<file path="config.mk">
export PLATFORM = ihp-sg13g2
export DESIGN_NAME = mc_ctrl
export DESIGN_NICKNAME = d
export VERILOG_FILES = /design/src/rtl/mc_ctrl.sv
export SDC_FILE = /design/constraint.sdc
export NUM_CORES = 1
export LEC_CHECK = 0
export ABC_AREA = 1
export ABC_CLOCK_PERIOD_IN_PS = 1300
export BUFFER_PORTS_ARGS = -buffer_cell sg13g2_buf_2
export CAP_MARGIN = 10
export CORE_MARGIN = 18
export CORE_UTILIZATION = 51
export CTS_CLUSTER_SIZE = 6
export DETAILED_ROUTE_END_ITERATION = 6
export PLACE_DENSITY = 0.81
export SLEW_MARGIN = 20
export SYNTH_ARGS = -nofsm -noshare
export SYNTH_HDL_FRONTEND = slang
export SYNTH_SLANG_ARGS = --single-unit
</file>
<file path="constraint.sdc">
create_clock -name clk -period 1.3 [get_ports clk]
set_clock_uncertainty 0.1 [all_clocks]
set_input_delay 0.065 -clock clk [delete_from_list [all_inputs] [get_ports clk]]
set_output_delay 0.065 -clock clk [all_outputs]
set_load 0.05 [all_outputs]
</file>
<file path="src/rtl/mc_ctrl.sv">
// Multicycle main control FSM for the MIPS core: sequences fetch, decode, ALU,
// memory, write-back, branch/jump and interrupt entry for each instruction.
//
//  state  | meaning
//  FETCH  | load IR from memory, PC <= PC+4
//  DECODE | register read, dispatch on op/rs/funct
//  EXE    | ALU operation
//  MEM    | data memory access (lw read, sw write)
//  WB     | GPR or CP0 write-back
//  BR     | beq: PC <= branch target when zero
//  JMP    | j/jal/jr/eret
//  INT    | interrupt entry: EPC <= PC, EXL <= 1, PC <= vector
module mc_ctrl #(
    parameter logic [2:0] NPC_PC4 = 3'd0,
    parameter logic [2:0] NPC_REG = 3'd1,
    parameter logic [2:0] NPC_J   = 3'd2,
    parameter logic [2:0] NPC_BEQ = 3'd3,
    parameter logic [2:0] NPC_INT = 3'd4,
    parameter bit         INT_EN  = 1'b1
) (
    input  logic       clk,
    input  logic       reset,
    input  logic [5:0] op,
    input  logic [4:0] rs,
    input  logic [5:0] funct,
    input  logic       zero,
    input  logic       int_req,
    input  logic       ie,
    input  logic       exl,
    output logic       pc_wr,
    output logic [2:0] npc_sel,
    output logic       ir_wr,
    output logic       reg_wr,
    output logic [1:0] reg_dst,
    output logic [1:0] wd_sel,
    output logic       alu_src,
    output logic [1:0] alu_op,
    output logic       ext_op,
    output logic       mem_wr,
    output logic       cp0_wr,
    output logic       epc_wr,
    output logic       exl_set,
    output logic       exl_clr,
    output logic       regpc_sel,
    output logic [3:0] state
);

    typedef enum logic [3:0] {
        S_FETCH  = 4'd0,
        S_DECODE = 4'd1,
        S_EXE    = 4'd2,
        S_MEM    = 4'd3,
        S_WB     = 4'd4,
        S_BR     = 4'd5,
        S_JMP    = 4'd6,
        S_INT    = 4'd7
    } state_t;

    typedef struct packed {
        logic       pc_wr;
        logic [2:0] npc_sel;
        logic       ir_wr;
        logic       reg_wr;
        logic [1:0] reg_dst;
        logic [1:0] wd_sel;
        logic       alu_src;
        logic [1:0] alu_op;
        logic       ext_op;
        logic       mem_wr;
        logic       cp0_wr;
        logic       epc_wr;
        logic       exl_set;
        logic       exl_clr;
        logic       regpc_sel;
    } ctl_t;

    state_t st;
    ctl_t   ctl_q;
    ctl_t   ctl_o;

    logic is_addu, is_subu, is_jr, is_ori, is_lui, is_lw, is_sw;
    logic is_beq, is_j, is_jal, is_eret, is_mfc0, is_mtc0, take_int;

    assign is_addu  = (op == 6'h00) && (funct == 6'h21);
    assign is_subu  = (op == 6'h00) && (funct == 6'h23);
    assign is_jr    = (op == 6'h00) && (funct == 6'h08);
    assign is_ori   = (op == 6'h0D);
    assign is_lui   = (op == 6'h0F);
    assign is_lw    = (op == 6'h23);
    assign is_sw    = (op == 6'h2B);
    assign is_beq   = (op == 6'h04);
    assign is_j     = (op == 6'h02);
    assign is_jal   = (op == 6'h03);
    assign is_eret  = (op == 6'h10) && (rs == 5'h10) && (funct == 6'h18);
    assign is_mfc0  = (op == 6'h10) && (rs == 5'h00);
    assign is_mtc0  = (op == 6'h10) && (rs == 5'h04);
    // exl is the live input, so an eret clearing EXL cannot trigger entry in its own cycle
    assign take_int = INT_EN && int_req && ie && !exl;

    function automatic state_t next_state(input state_t s);
        state_t boundary;
        boundary = take_int ? S_INT : S_FETCH;
        case (s)
            S_FETCH:  return S_DECODE;
            S_DECODE: begin
                if (is_addu || is_subu || is_ori || is_lui || is_lw || is_sw)
                    return S_EXE;
                else if (is_beq)
                    return S_BR;
                else if (is_j || is_jal || is_jr || is_eret)
                    return S_JMP;
                else if (is_mfc0 || is_mtc0)
                    return S_WB;
                else
                    return boundary;
            end
            S_EXE:    return (is_lw || is_sw) ? S_MEM : S_WB;
            S_MEM:    return is_lw ? S_WB : boundary;
            S_INT:    return S_FETCH;
            default:  return boundary;
        endcase
    endfunction

    function automatic ctl_t ctl_for(input state_t s);
        ctl_t c;
        c = '0;
        case (s)
            S_FETCH: begin
                c.ir_wr   = 1'b1;
                c.pc_wr   = 1'b1;
                c.npc_sel = NPC_PC4;
            end
            S_EXE: begin
                c.alu_op  = is_subu ? 2'd1 : is_ori ? 2'd2 : is_lui ? 2'd3 : 2'd0;
                c.alu_src = is_ori || is_lui || is_lw || is_sw;
                c.ext_op  = is_lw || is_sw;
            end
            S_MEM:   c.mem_wr = is_sw;
            S_WB: begin
                c.reg_wr  = !is_mtc0;
                c.cp0_wr  = is_mtc0;
                c.reg_dst = (is_addu || is_subu) ? 2'd1 : 2'd0;
                c.wd_sel  = is_lw ? 2'd1 : is_mfc0 ? 2'd3 : 2'd0;
            end
            S_BR:    c.npc_sel = NPC_BEQ;
            S_JMP: begin
                c.pc_wr   = 1'b1;
                c.npc_sel = (is_j || is_jal) ? NPC_J : NPC_REG;
                if (is_jal) begin
                    c.reg_wr  = 1'b1;
                    c.reg_dst = 2'd2;
                    c.wd_sel  = 2'd2;
                end
                c.regpc_sel = is_eret;
                c.exl_clr   = is_eret;
            end
            S_INT: begin
                c.pc_wr   = 1'b1;
                c.npc_sel = NPC_INT;
                c.epc_wr  = 1'b1;
                c.exl_set = 1'b1;
            end
            default: c = '0;
        endcase
        return c;
    endfunction

    // Strobes are precomputed for the state being entered; IR is stable from DECODE on.
    always_ff @(posedge clk or posedge reset) begin
        if (reset) begin
            st    <= S_FETCH;
            ctl_q <= ctl_for(S_FETCH);
        end else begin
            st    <= next_state(st);
            ctl_q <= ctl_for(next_state(st));
        end
    end

    assign ctl_o     = reset ? '0 : ctl_q;
    // The branch decision follows the live comparator result during BR.
    assign pc_wr     = !reset && (ctl_o.pc_wr || ((st == S_BR) && zero));
    assign npc_sel   = ctl_o.npc_sel;
    assign ir_wr     = ctl_o.ir_wr;
    assign reg_wr    = ctl_o.reg_wr;
    assign reg_dst   = ctl_o.reg_dst;
    assign wd_sel    = ctl_o.wd_sel;
    assign alu_src   = ctl_o.alu_src;
    assign alu_op    = ctl_o.alu_op;
    assign ext_op    = ctl_o.ext_op;
    assign mem_wr    = ctl_o.mem_wr;
    assign cp0_wr    = ctl_o.cp0_wr;
    assign epc_wr    = ctl_o.epc_wr;
    assign exl_set   = ctl_o.exl_set;
    assign exl_clr   = ctl_o.exl_clr;
    assign regpc_sel = ctl_o.regpc_sel;
    assign state     = st;

endmodule

</file>
* Word level (Yosys, flattened, before mapping)
Index checks and enable logic that the tools add are counted.
Cells by class: reduce and logical (&&, ||, !) cells 33, equality and inequality tests 25, muxes and demuxes 26
Operator list (count):
- $eq A4 B3 Y1 const B | 6
- $eq A6 B6 Y1 const B | 4
- $mux W20 | 1
- $pmux W4 S5 | 1
- $eq A6 B4 Y1 const B | 3
- $eq A4 B2 Y1 const B | 4
- $mux W2 | 8
- $mux W3 | 5
- $logic_or A1 B1 Y1 | 14
- $eq A6 B2 Y1 const B | 2
- $eq A6 B5 Y1 const B | 2
- $mux W4 | 3
- $logic_and A1 B1 Y1 | 11
- $pmux W5 S2 | 1
- $pmux W3 S3 | 1
- $logic_not A4 Y1 | 2
- $eq A6 B3 Y1 const B | 1
- $logic_not A6 Y1 | 1
- $eq A5 B3 Y1 const B | 1
- $eq A5 B5 Y1 const B | 1
- $logic_not A5 Y1 | 1
- $mux W1 | 5
- $mux W5 | 1
- $eq A4 B1 Y1 const B | 1
- 2 further kinds | 4
Storage, ports and cells: logic and storage cells 100, output and inout port bits 24, input port bits 23, flip-flop bits (word level) 24

* Longest topological paths before layout
word-level depth 12, mapped depth 14, depth with buffers taken out 14

* Worst setup path before layout
No wires, ideal clock.
path kind flip-flop to flip-flop, start reg st[2], in the netlist state[2], end reg ctl_q[11] (netlist bit), arrival 1.155 ns, cell stages (with the launch flop) 11, period minus slack after synthesis 1.375 ns, path slack -0.075 ns, path through dfrbpq_1 inv_1 nand2_1 nor2_1 nand2_1 nand3b_1 nor2_1 o21ai_1 nor3_2 nand3_1 nand2_1
Between the ends: cells in the longest elaborated chain, start to end 4, elaborated cells between the ends (all ways) 9
RTL lines:
- from (decl) | line 77 | state_t st;
- from (signal assigned) | line 174 | st <= next_state(st);
- $eq A4 B3 Y1, or another cell as far along | line 103 | case (s)
- $pmux W4 S5 (*) | line 103
- $eq A4 B3 Y1 | line 127 | case (s)
- $pmux W5 S2 (*) | line 127
- to (signal assigned) | line 172 | ctl_q <= ctl_for(S_FETCH);
- to (signal assigned) | line 175 | ctl_q <= ctl_for(next_state(st));
- to (decl) | line 78 | ctl_t ctl_q;
Every way passes the cells marked *; elsewhere a longest branch is shown, timed or not.

* Worst setup path in the final report
start reg st[2], in the netlist state[2], end reg ctl_q[17] (netlist bit)
Between the ends: cells in the longest elaborated chain, start to end 4, elaborated cells between the ends (all ways) 10
RTL lines (line):
- $eq A4 B3 Y1, or another cell as far along | 103
- $pmux W4 S5 (*) | 103
- $eq A4 B3 Y1 | 127
- $pmux W3 S3 (*) | 127
Marks and branches as above.

==> results.tsv <==
metric	value	unit
status	complete, but fails checks	
violations	setup timing	
hp-class	in -> reg	
htreeDepth	2	
syn_nets	198	
synth_area	2250	sq um
numCtsBuffers	5	
p_switching	507	uW
place.port_buffers	45	
fin_util	0.713	
clock-sinks	20	
taps	0	
cts_tree	built	
drv_fanout	0	
final_cell_mix	52 x buf_2, 37 x buf_1, 30 x nand2_1, 19 x inv_1	
synth_cell_type_count	21	
arrival	1.30	ns
antenna_cells	0	
layout_worst_path_cycle_share	1.04	
cts.clk_slew.worst_paths	0.06	ns
total_leakage_power	0.0906	uW
gp_congestion	0.523	
vias_per_cell	4.97	
grt_max_degree	9	
fin_nets	280	
synthCells	175	
insertion_delay	0.17	ns
cts-root-buf	buf_2	
place_hpwl	3.97	mm
drc_errors	0	
final_common_cell	buf_2	
crit_fanout	4	
synthTopCellsByArea	dfrbpq_1 44%, nand2_1 11%, nor2_1 8.7%	
relSlewSlack	0.912	
drv_cap	0	
drive_gt1_frac	0.360	
seqPwrFrac	0.549	
finalCriticalPeriod	1.35	ns
p_sw_frac	0.283	
holdBufCountCts	0	
clkPwrFrac	0.125	
grt_pass1_vias	1278	
die_x	102	microns
setup_viol	10	
rsz0062_at_grt	true	
worst_pin_slew	0.222	ns
grt_usage	0.0656	
totalWireLength	4.79	mm
p_per_area	595	nW/um^2
seq_area_frac_synth	0.435	
avgSynthCellArea	12.9	sq um
p_int	1280	uW
drv_slew	0	
pre_cts_slack	-0.121	ns
yosys_register_bits	20	
firstDrtPassIters	4	
final_antenna_net_count	0	
area_delta_synth_final	33.9	%
fmax	739	MHz
wire_per_inst	18.6	microns
fin_ws	-0.0526	ns
grt_pass1_wl	7.79	mm
synth_warnings	1	
die_h	102	microns
pwr-share-comb	0.326	
critical_path_required	1.25	ns
synth_top_area_frac	0.435	
vias	1281	
startpoint_type	flip-flop	
io_pins	47	
yosys.area.top_type	dfrbpq_1	
die_area	10500	sq um
start_util	0.532	
hold_violations	0	
clock_path_buffers	2	
core	4230	sq um
placed_cells	238	
rows	17	
drtIter0Drc	87	
fin_cells	258	
rrSetupSlack	-0.05	ns
grt-ovfl-total	0	
end_kind	flip-flop	
antenna_found_initial	0	
ir_drop	2280	uV
path_class	reg -> reg	
==> Yosys cell counts <==
| cell | number |
|---|---|
| tielo | 1 |
| nand2b_1 | 4 |
| nor2b_1 | 18 |
| buf_1 | 6 |
| nand2_1 | 34 |
| nor2_1 | 27 |
| and3_1 | 1 |
| nand3_1 | 10 |
| nor2b_2 | 1 |
| nor2_2 | 4 |
| nor3_1 | 4 |
| o21ai_1 | 3 |
| inv_1 | 24 |
| nand3b_1 | 1 |
| a21oi_1 | 1 |
| inv_2 | 3 |
| dfrbpq_1 | 20 |
| nand2b_2 | 3 |
| nand4_1 | 1 |
| nor3_2 | 5 |
| nand2_2 | 4 |
==> path summary, 6_finish.rpt <==
| path | cells after the start | from | to |
|---|---|---|---|
| max in group asynchronous | 3 | reset | ctl_q[12] |
| worst max register to register | 12 | state[2] | ctl_q[17] |
| worst min-delay path | 3 | op[3] | ctl_q[5] |
| worst min register to register | 3 | state[2] | ctl_q[5] |
| min in group asynchronous | 2 | reset | ctl_q[16] |
| worst max-delay path | 12 | state[2] | ctl_q[17] |
==> critical path: stages, from the launching register on <==
cell,delay [ns]
dfrbpq_2,0.21
inv_1,0.06
nand2_2,0.05
nor2_2,0.04
nand2_2,0.03
nand3b_1,0.12
nor2_2,0.08
o21ai_1,0.09
buf_1,0.10
nor3_2,0.12
buf_1,0.11
inv_2,0.04
o21ai_1,0.08
==> cell families (layout without fill, tap and decap cells) <==
group	count (synthesis)	after routing	synth area share
AO/OA/AOI/OAI	4	4	0.0161
buffers and inverters	33	116	0.0871
flip-flops	20	20	0.435
other	1	1	0.00323
AND/OR/NAND/NOR	117	117	0.458
==> timing repair <==
action                                  CTS  global route
endpoints found under the setup margin    9            16
cloned                                    0             0
gates resized for setup                   4            15
pin swaps                                 9            11
endpoints found under the hold margin     0             0
setup buffers                             9             3
==> final cells by class <==
type | instances | area, sq um
tie | 1 | 7.26
clock buffer | 8 | 67.1
inverter | 27 | 165
fill | 222 | 1210
sequential | 20 | 985
multi-input combinational | 121 | 1110
timing repair buffer | 81 | 673
==> registers in the layout, summed over array words and instances, names as in the netlist <==
name / cells
ctl_q: 17
state: 3
==> metal layers <==
layer	GRT usage	vias up	wire, microns
Metal5	0	-	8
Metal4	0	4	129
Metal3	0.0829	33	1770
Metal1	-	701	-
Metal2	0.195	543	2880
==> metrics by stage <==
step / hold slack (ns) / cell area, sq um / total power, uW / TNS (ns)
after global placement: 0.199 / 2790 / 1440 / -0.384
after global routing: 0.0171 / 3010 / 1870 / -1.56
after floorplan: 0.0659 / 2260 / 1310 / 0
final: 0.0210 / 3010 / 1790 / -0.263
after detailed placement: 0.205 / 2790 / 1460 / -1.38
after CTS: 0.00907 / 2940 / 1730 / 0
==> power by group through the flow <==
stage	Combinational, uW	Clock (uW)	Sequential, uW
2_1_floorplan	268	0	1040
3_3_place_gp	445	0	997
3_5_place_dp	457	0	1000
4_1_cts	525	230	980
5_1_grt	633	254	987
6_report	585	224	983
Power figures use the tool's default switching activity.
